[src/rtl/spi_pkg.sv]
//==============================================================================
// Module   : spi_pkg
// Brief    : Shared types and constants for the SPI memory-link initiator.
// Revision : 1.0 - initial release
//==============================================================================
`default_nettype none

package spi_pkg;

    localparam int ADDR_W     = 7;
    localparam int DATA_W     = 8;
    localparam int FRAME_BITS = 16;

    localparam logic RW_READ = 1'b1;

    typedef enum logic [2:0] {
        ST_IDLE  = 3'd0,
        ST_SETUP = 3'd1,
        ST_SHIFT = 3'd2,
        ST_HOLD  = 3'd3,
        ST_GUARD = 3'd4
    } spi_state_t;

    // Frame layout on the wire, MSB first: address, rw flag, data (zero on reads).
    function automatic logic [FRAME_BITS-1:0] build_frame(
        input logic              rw,
        input logic [ADDR_W-1:0] addr,
        input logic [DATA_W-1:0] wdata
    );
        return {addr, rw, (rw == RW_READ) ? {DATA_W{1'b0}} : wdata};
    endfunction

endpackage

`default_nettype wire

[src/rtl/spi_sclk_gen.sv]
//==============================================================================
// Module   : spi_sclk_gen
// Brief    : SCLK half-period counter emitting rise/fall/phase_end strobes.
// Revision : 1.0 - initial release
//==============================================================================
`default_nettype none

module spi_sclk_gen #(
    parameter int CLK_DIV = 4
) (
    input  logic clk,
    input  logic reset,
    input  logic en,
    output logic rise,
    output logic fall,
    output logic phase_end
);

    localparam int               c_cnt_w = (CLK_DIV > 1) ? $clog2(CLK_DIV) : 1;
    localparam logic [c_cnt_w-1:0] c_last = c_cnt_w'(CLK_DIV - 1);
    localparam logic [c_cnt_w-1:0] c_one  = c_cnt_w'(1);

    logic [c_cnt_w-1:0] r_cnt;
    logic               r_level;

    // r_level tracks the phase being timed: a low phase ends in a rise, a high phase in a fall.
    assign phase_end = en && (r_cnt == c_last);
    assign rise      = phase_end && !r_level;
    assign fall      = phase_end &&  r_level;

    always_ff @(posedge clk) begin
        if (reset || !en) begin
            r_cnt   <= '0;
            r_level <= 1'b0;
        end else if (phase_end) begin
            r_cnt   <= '0;
            r_level <= ~r_level;
        end else begin
            r_cnt   <= r_cnt + c_one;
        end
    end

endmodule

`default_nettype wire

[src/rtl/spi_master.sv]
//==============================================================================
// Module   : spi_master
// Brief    : SPI initiator framing single-cycle host requests for spiMemory.
// Revision : 1.0 - initial release
//==============================================================================
`default_nettype none

module spi_master
    import spi_pkg::*;
#(
    parameter int CLK_DIV = 4
) (
    input  logic              clk,
    input  logic              reset,
    input  logic              start,
    input  logic              rw,
    input  logic [ADDR_W-1:0] addr,
    input  logic [DATA_W-1:0] wdata,
    output logic              busy,
    output logic              done,
    output logic [DATA_W-1:0] rdata,
    output logic              sclk_pin,
    output logic              cs_pin,
    output logic              mosi_pin,
    input  logic              miso_pin
);

    localparam logic [3:0] c_last_bit  = 4'(FRAME_BITS - 1);
    localparam logic [3:0] c_first_dat = 4'(ADDR_W + 1);

    spi_state_t              r_state;
    logic [FRAME_BITS-1:0]   r_tx;
    logic [DATA_W-1:0]       r_rx;
    logic [DATA_W-1:0]       r_rdata;
    logic [3:0]              r_bit_cnt;
    logic                    r_rw;
    logic                    r_sclk;
    logic                    r_cs;
    logic                    r_done;

    logic w_en;
    logic w_rise;
    logic w_fall;
    logic w_phase_end;

    assign w_en = (r_state != ST_IDLE);

    spi_sclk_gen #(
        .CLK_DIV   (CLK_DIV)
    ) u_sclk_gen (
        .clk       (clk),
        .reset     (reset),
        .en        (w_en),
        .rise      (w_rise),
        .fall      (w_fall),
        .phase_end (w_phase_end)
    );

    always_ff @(posedge clk) begin
        if (reset) begin
            r_state   <= ST_IDLE;
            r_tx      <= '0;
            r_rx      <= '0;
            r_rdata   <= '0;
            r_bit_cnt <= '0;
            r_rw      <= 1'b0;
            r_sclk    <= 1'b0;
            r_cs      <= 1'b1;
            r_done    <= 1'b0;
        end else begin
            r_done <= 1'b0;
            case (r_state)
                ST_IDLE: begin
                    if (start) begin
                        r_state   <= ST_SETUP;
                        r_rw      <= rw;
                        r_tx      <= build_frame(rw, addr, wdata);
                        r_bit_cnt <= '0;
                        r_cs      <= 1'b0;
                    end
                end
                ST_SETUP: begin
                    if (w_rise) begin
                        r_state <= ST_SHIFT;
                        r_sclk  <= 1'b1;
                    end
                end
                ST_SHIFT: begin
                    // The tx register shifts in zeros, so mosi settles low once the frame is out.
                    if (w_fall) begin
                        r_sclk <= 1'b0;
                        r_tx   <= {r_tx[FRAME_BITS-2:0], 1'b0};
                        if (r_rw == RW_READ && r_bit_cnt >= c_first_dat) begin
                            r_rx <= {r_rx[DATA_W-2:0], miso_pin};
                        end
                    end else if (w_rise) begin
                        if (r_bit_cnt == c_last_bit) begin
                            r_state   <= ST_HOLD;
                            r_bit_cnt <= '0;
                        end else begin
                            r_bit_cnt <= r_bit_cnt + 4'd1;
                            r_sclk    <= 1'b1;
                        end
                    end
                end
                ST_HOLD: begin
                    if (w_phase_end) begin
                        r_state <= ST_GUARD;
                        r_cs    <= 1'b1;
                        r_done  <= 1'b1;
                        if (r_rw == RW_READ) begin
                            r_rdata <= r_rx;
                        end
                    end
                end
                ST_GUARD: begin
                    if (w_phase_end) begin
                        r_state <= ST_IDLE;
                    end
                end
                default: r_state <= ST_IDLE;
            endcase
        end
    end

    assign busy     = w_en;
    assign done     = r_done;
    assign rdata    = r_rdata;
    assign sclk_pin = r_sclk;
    assign cs_pin   = r_cs;
    assign mosi_pin = r_tx[FRAME_BITS-1];

endmodule

`default_nettype wire

[config.mk]
export PLATFORM = asap7
export DESIGN_NAME = spi_master
export DESIGN_NICKNAME = d
export VERILOG_FILES = /design/src/rtl/spi_pkg.sv /design/src/rtl/spi_sclk_gen.sv /design/src/rtl/spi_master.sv
export SDC_FILE = /design/constraint.sdc
export NUM_CORES = 1
export LEC_CHECK = 0
export BUFFER_PORTS_ARGS = -buffer_cell BUFx2_ASAP7_75t_R
export CAP_MARGIN = 0
export CORE_ASPECT_RATIO = 0.5
export CORE_MARGIN = 1
export CORE_UTILIZATION = 58
export CORNER = TC
export CTS_CLUSTER_SIZE = 25
export DETAILED_ROUTE_END_ITERATION = 7
export PLACE_DENSITY_LB_ADDON = 0.2
export SLEW_MARGIN = 20
export SYNTH_ARGS = -nofsm -noshare
export SYNTH_HDL_FRONTEND = slang
export SYNTH_SLANG_ARGS = --single-unit
[constraint.sdc]
# times in ps, capacitances in fF
create_clock -name clk -period 285 [get_ports clk]
set_input_delay 71.25 -clock clk [delete_from_list [all_inputs] [get_ports clk]]
set_output_delay 71.25 -clock clk [all_outputs]
set_load 1 [all_outputs]
Yosys cells after proc, flatten, opt, wreduce, memory -nomap -nowiden
Cells that the tools add are included.
{"block": "op_classes", "add_sub_neg": 2, "magnitude_cmp": 1, "n_eq_ne": 16, "muxes": 26, "bitwise": 2, "reduce_logical": 22}
{"operator": "2-to-1 mux 16 bit", "n": 2}
{"operator": "case mux 16 bit (2 select lines)", "n": 1}
{"operator": "2-to-1 mux 3 bit", "n": 7}
{"operator": "2-to-1 mux 4 bit", "n": 4}
{"operator": "case mux 3 bit (5 select lines)", "n": 1}
{"operator": "AND reduction 3 bit", "n": 4}
{"operator": "inequality test 2 x 1 -> 1 bit (second input constant)", "n": 5}
{"operator": "2-to-1 mux 8 bit", "n": 1}
{"operator": "case mux 4 bit (2 select lines)", "n": 1}
{"operator": "AND reduction 4 bit", "n": 2}
{"operator": "2-to-1 mux 1 bit", "n": 7}
{"operator": "AND reduction 7 bit", "n": 1}
{"operator": "== test 3 x 2 -> 1 bit (second input constant)", "n": 2}
{"operator": "inequality test 2 bit (second input constant)", "n": 3}
{"operator": "nonzero test 2 bit", "n": 3}
{"operator": "adder 4 x 1 -> 4 bit (second input constant)", "n": 1}
{"operator": "== test 4 bit (second input constant)", "n": 1}
{"operator": "greater-or-equal comparator 4 bit (second input constant)", "n": 1}
{"operator": "logical AND 1 bit", "n": 4}
{"operator": "case mux 1 bit (2 select lines)", "n": 2}
{"operator": "OR reduction 2 bit", "n": 2}
{"operator": "== test 3 x 1 -> 1 bit (second input constant)", "n": 1}
{"operator": "== test 3 bit (second input constant)", "n": 1}
{"operator": "logical NOT 3 bit", "n": 1}
{"operator": "other kinds (9)", "n": 11}
{"block": "totals", "reg_bits": 46, "input_bits": 20, "out_inout_bits": 13, "wordCells": 80}

Logic depth before layout (Yosys ltp)
{"block": "logic_depth", "word_depth": 6, "mapped_depth": 7, "depth_no_buf": 4}

Cells and area by module
From an unflattened synthesis, not the netlist that was laid out.
{"block": "hier_totals", "hier_cells": 241, "hier_area_um2": 32.586}
{"module": "spi_master", "instances": 1, "cells_per_inst": 226, "area_per_inst_um2": 30.589, "seq_area_each_um2": 12.539}
{"module": "spi_sclk_gen", "instances": 1, "cells_per_inst": 15, "area_per_inst_um2": 1.997, "seq_area_each_um2": 0.875}

Worst setup path after synthesis
OpenSTA, ideal clock, no wires.
{"block": "synth_path", "path_type": "reg2reg", "startpoint": "register u_sclk_gen.r_cnt[1]", "endpoint": "register r_rx[5]", "setup_time_ps": 20.1, "t_arrival_ps": 238.4, "required_ps": 264.9, "path_slack_ps": 26.5, "stages_incl_launch_ff": 8, "n_path_buf": 3, "synth_period_minus_slack_ps": 258.5, "path_cell_list": "DFFHQNx1 -> BUFx6f -> OR3x1 -> OR5x1 -> BUFx6f -> BUFx12f -> NAND2x1 -> OA211x2"}
{"block": "synth_via", "elab_chain_len": 4}
{"item": "start: declaration", "line_no": "spi_sclk_gen.sv:23", "rtl": "logic [c_cnt_w-1:0] r_cnt;"}
{"item": "start signal: assignment", "line_no": "spi_sclk_gen.sv:39", "rtl": "r_cnt <= r_cnt + c_one;"}
{"item": "== test 2 bit", "line_no": "spi_sclk_gen.sv:27", "rtl": "assign phase_end = en && (r_cnt == c_last);"}
{"item": "logical AND 1 bit", "line_no": "spi_sclk_gen.sv:27"}
{"item": "logical AND 1 bit", "line_no": "spi_sclk_gen.sv:29", "rtl": "assign fall = phase_end && r_level;"}
{"item": "AND reduction 3 bit (no line)"}
{"item": "end signal: assignment", "line_no": "spi_master.sv:94", "rtl": "r_rx <= {r_rx[DATA_W-2:0], miso_pin};"}
{"item": "end: declaration", "line_no": "spi_master.sv:33", "rtl": "logic [DATA_W-1:0] r_rx;"}
No other way between the ends.
A chain may end at the register's enable or synchronous reset.

Worst setup path after layout
{"block": "layout_path", "startpoint": "register r_state[0]", "endpoint": "output port busy"}
{"block": "layout_via", "elab_chain_len": 1}
{"item": "start: declaration", "line_no": "spi_master.sv:31", "rtl": "spi_state_t r_state;"}
{"item": "start signal: assignment", "line_no": "spi_master.sv:61", "rtl": "r_state <= ST_IDLE;"}
{"item": "start signal: assignment", "line_no": "spi_master.sv:75", "rtl": "r_state <= ST_SETUP;"}
{"item": "start signal: assignment", "line_no": "spi_master.sv:84", "rtl": "r_state <= ST_SHIFT;"}
{"item": "nonzero test 3 bit", "line_no": "spi_master.sv:46", "rtl": "assign w_en = (r_state != ST_IDLE);"}
{"item": "end: declaration", "line_no": "spi_master.sv:19", "rtl": "output logic busy,"}
No other way between the ends.

==> metrics.csv <==
metric,value,unit
result of the run,completed,
Post-Synthesis Cells,255,
Final #Nets,304,
Worst setup EP type,primary output,
residual DRC count,0,
global-route wire length before repair,982,µm
aggregate global-route resource usage,8.08,%
Syn Nets,275,
max cap viols,0,
Num CTS Buffers,5,
Pre-Repair DR Iteration Count,4,
Final Power,0.371,mW
Root Driver,BUFx4,
via-per-instance ratio,7.40,
die area,92.9,µm²
hold buffers post-CTS,0,
die width,12.7,µm
Synth top cells by count,"46 x DFFHQNx1, 46 x INVx1, 40 x OA211x2",
number of cells upsized or downsized after cts,1,
hold_ws,37.6,ps
crit-path max cell delay,77,ps
CP arrival,205,ps
Total Wirelength,589,µm
Worst-path clk slew,25,ps
Worst Hold Class,in2reg,
Final period util,97.1,%
Synth cell types,29,
asr flop ratio synth,0,%
synth warn,1,
area of the core,54.6,µm²
"antenna viol nets, final",0,
WP data required,214,ps
initial core utilization,60.4,%
Post-synth top flop,DFFHQNx1,
Final HPWL DP,413,µm
CP Max Fanout,10,
Core Rows,19,
slowest CP cell,DFFHQNx2,
GP Congestion,0.542,
CP Class,reg2out,
num ports,33,
fmax,3.61,GHz
Filler Cell Count,295,
Post-CTS Setup Bufs,0,
sequential-to-total area share from yosys stat,40.7,%
count of pins over their slew limit,0,
CP startpoint,r_state[0]$_SDFFE_PP0P_,
"FF+latch count, synth",46,
CTS tree,done,
worst skew pair latency,56,ps
"Hold Vio Cnt, Final",0,
worst-path cell chain,"AND3x1, INVx1, BUFx2",
ANT cells,0,
wire per inst,1.83,µm
fin crit period,277,ps
Cell Pwr Density,10300,mW/mm²
min-delay src,rw,
H-tree Lvls,2,
Post-Route Setup TNS,0,ps
Worst slew margin,69.8,%
fin area,36.1,µm²
area share of the largest cell type after synthesis,40.7,%
final instance count without filler cells,321,
vias,2375,
P&R area growth vs syn,9.42,%
Clock Sinks,46,
Final Setup Violations,0,
skew final,3.34,ps
DRT iter0 DRCs,158,
vias in the first global route,2206,
R2R Path Start,r_state[0]$_SDFFE_PP0P_,
Peak VDD IR,4310,µV
IO buf count,32,
startpoint class of the critical path,register,
Mean Syn Cell Area,0.129,µm²
top cell type by total area after synthesis,DFFHQNx1,
actual slew at the worst max-slew pin,96.5,ps
clk buf depth,2,
largest cells by area after synthesis,"DFFHQNx1 41%, OA211x2 14%, INVx1 6.1%, AO221x1 4.9%, NAND2x1 4.8%",
dpl cell area,35.4,µm²
Placed Cells,315,
fraction of layout instances using a drive strength above 1,40.3,%
pin count of the biggest net entering global routing,18,
GRT overflow,0,
Die H,7.33,µm
Leakage,32.5,nW
RSZ-0062 raised after global routing,no,
Post-Syn Area,33.0,µm²
## flip-flops by register name, summed over array words and instances (netlist names)
signal,count
u_sclk_gen.r_level,1
u_sclk_gen.r_cnt,2
r_tx,16
cs_pin,1
r_rx,8
r_state,3
r_rw,1
r_bit_cnt,4
sclk_pin,1
rdata,8
done,1
## cells by family after synthesis
logic type             share of synthesized area, %
buffers and inverters                          11.9
XOR/XNOR                                       1.46
AND/OR/NAND/NOR                                19.1
AO/OA/AOI/OAI                                  26.8
flip-flops                                     40.7
## per-layer routing
metal / part of all wire [%] / routed length [µm] / global-route usage, %
M4: 9.2 / 54 / 3.05
M5: 3.2 / 19 / 1.64
M6: 0 / 0 / 0
M7: 0 / 0 / 0
M2: 42 / 248 / 19.4
M3: 45 / 267 / 15.3
## placed cells by master, fill, tap and decap left out, types with 4 or more instances in the layout
cell,n
OA21x2,5
NAND2x1,18
NOR2x1,6
OR3x1,15
OA211x2,40
INVx1,46
AOI211x1,5
BUFx2,32
BUFx3,9
AND3x1,7
BUFx4,5
DFFHQNx1,44
OR2x2,4
AND2x2,9
AO221x1,11
## report_power, final
part | leakage [nW] | total [mW] | internal, mW | switching (mW)
clock | 0.733 | 0.0943 | 0.0385 | 0.0558
combinational | 21.5 | 0.0664 | 0.0329 | 0.0334
sequential | 10.3 | 0.211 | 0.204 | 0.00649
total | 32.5 | 0.371 | 0.276 | 0.0957
## layout make-up
class | count | area (µm²) | share of cell area, %
clock buffers | 6 | 0.627 | 1.74
well taps | 38 | 1.11 | 3.07
multi-input cells | 143 | 15.6 | 43.3
flip-flops and latches | 46 | 13.4 | 37.3
inverters | 46 | 2.01 | 5.58
repair buffers | 42 | 3.27 | 9.05
## stage by stage
step	setup WS, ps	utilization [%]
6_report	8.36	66.1
2_1_floorplan	26.5	-
5_1_grt	0.233	66.1
3_3_place_gp	16.8	64.9
3_5_place_dp	12.4	64.9
4_1_cts	4.35	66.1
## worst max-delay path: cells and delay by family (launching register included)
family	cells	cell delay [ps]
buffers and inverters	2	31
and+or+nand+nor	1	41
DFF	1	77
## worst paths after layout
| check | endpoint | slack [ps] | cells after the start |
|---|---|---|---|
| worst min register to register | r_tx[11]$_SDFFE_PP0P_ | 58 | 1 |
| worst max-delay path | busy | 8 | 3 |
| worst min-delay path | r_tx[0]$_SDFFE_PP0P_ | 38 | 3 |
| worst max register to register | r_tx[4]$_SDFFE_PP0P_ | 17 | 4 |
Power figures use the tool's default switching activity.
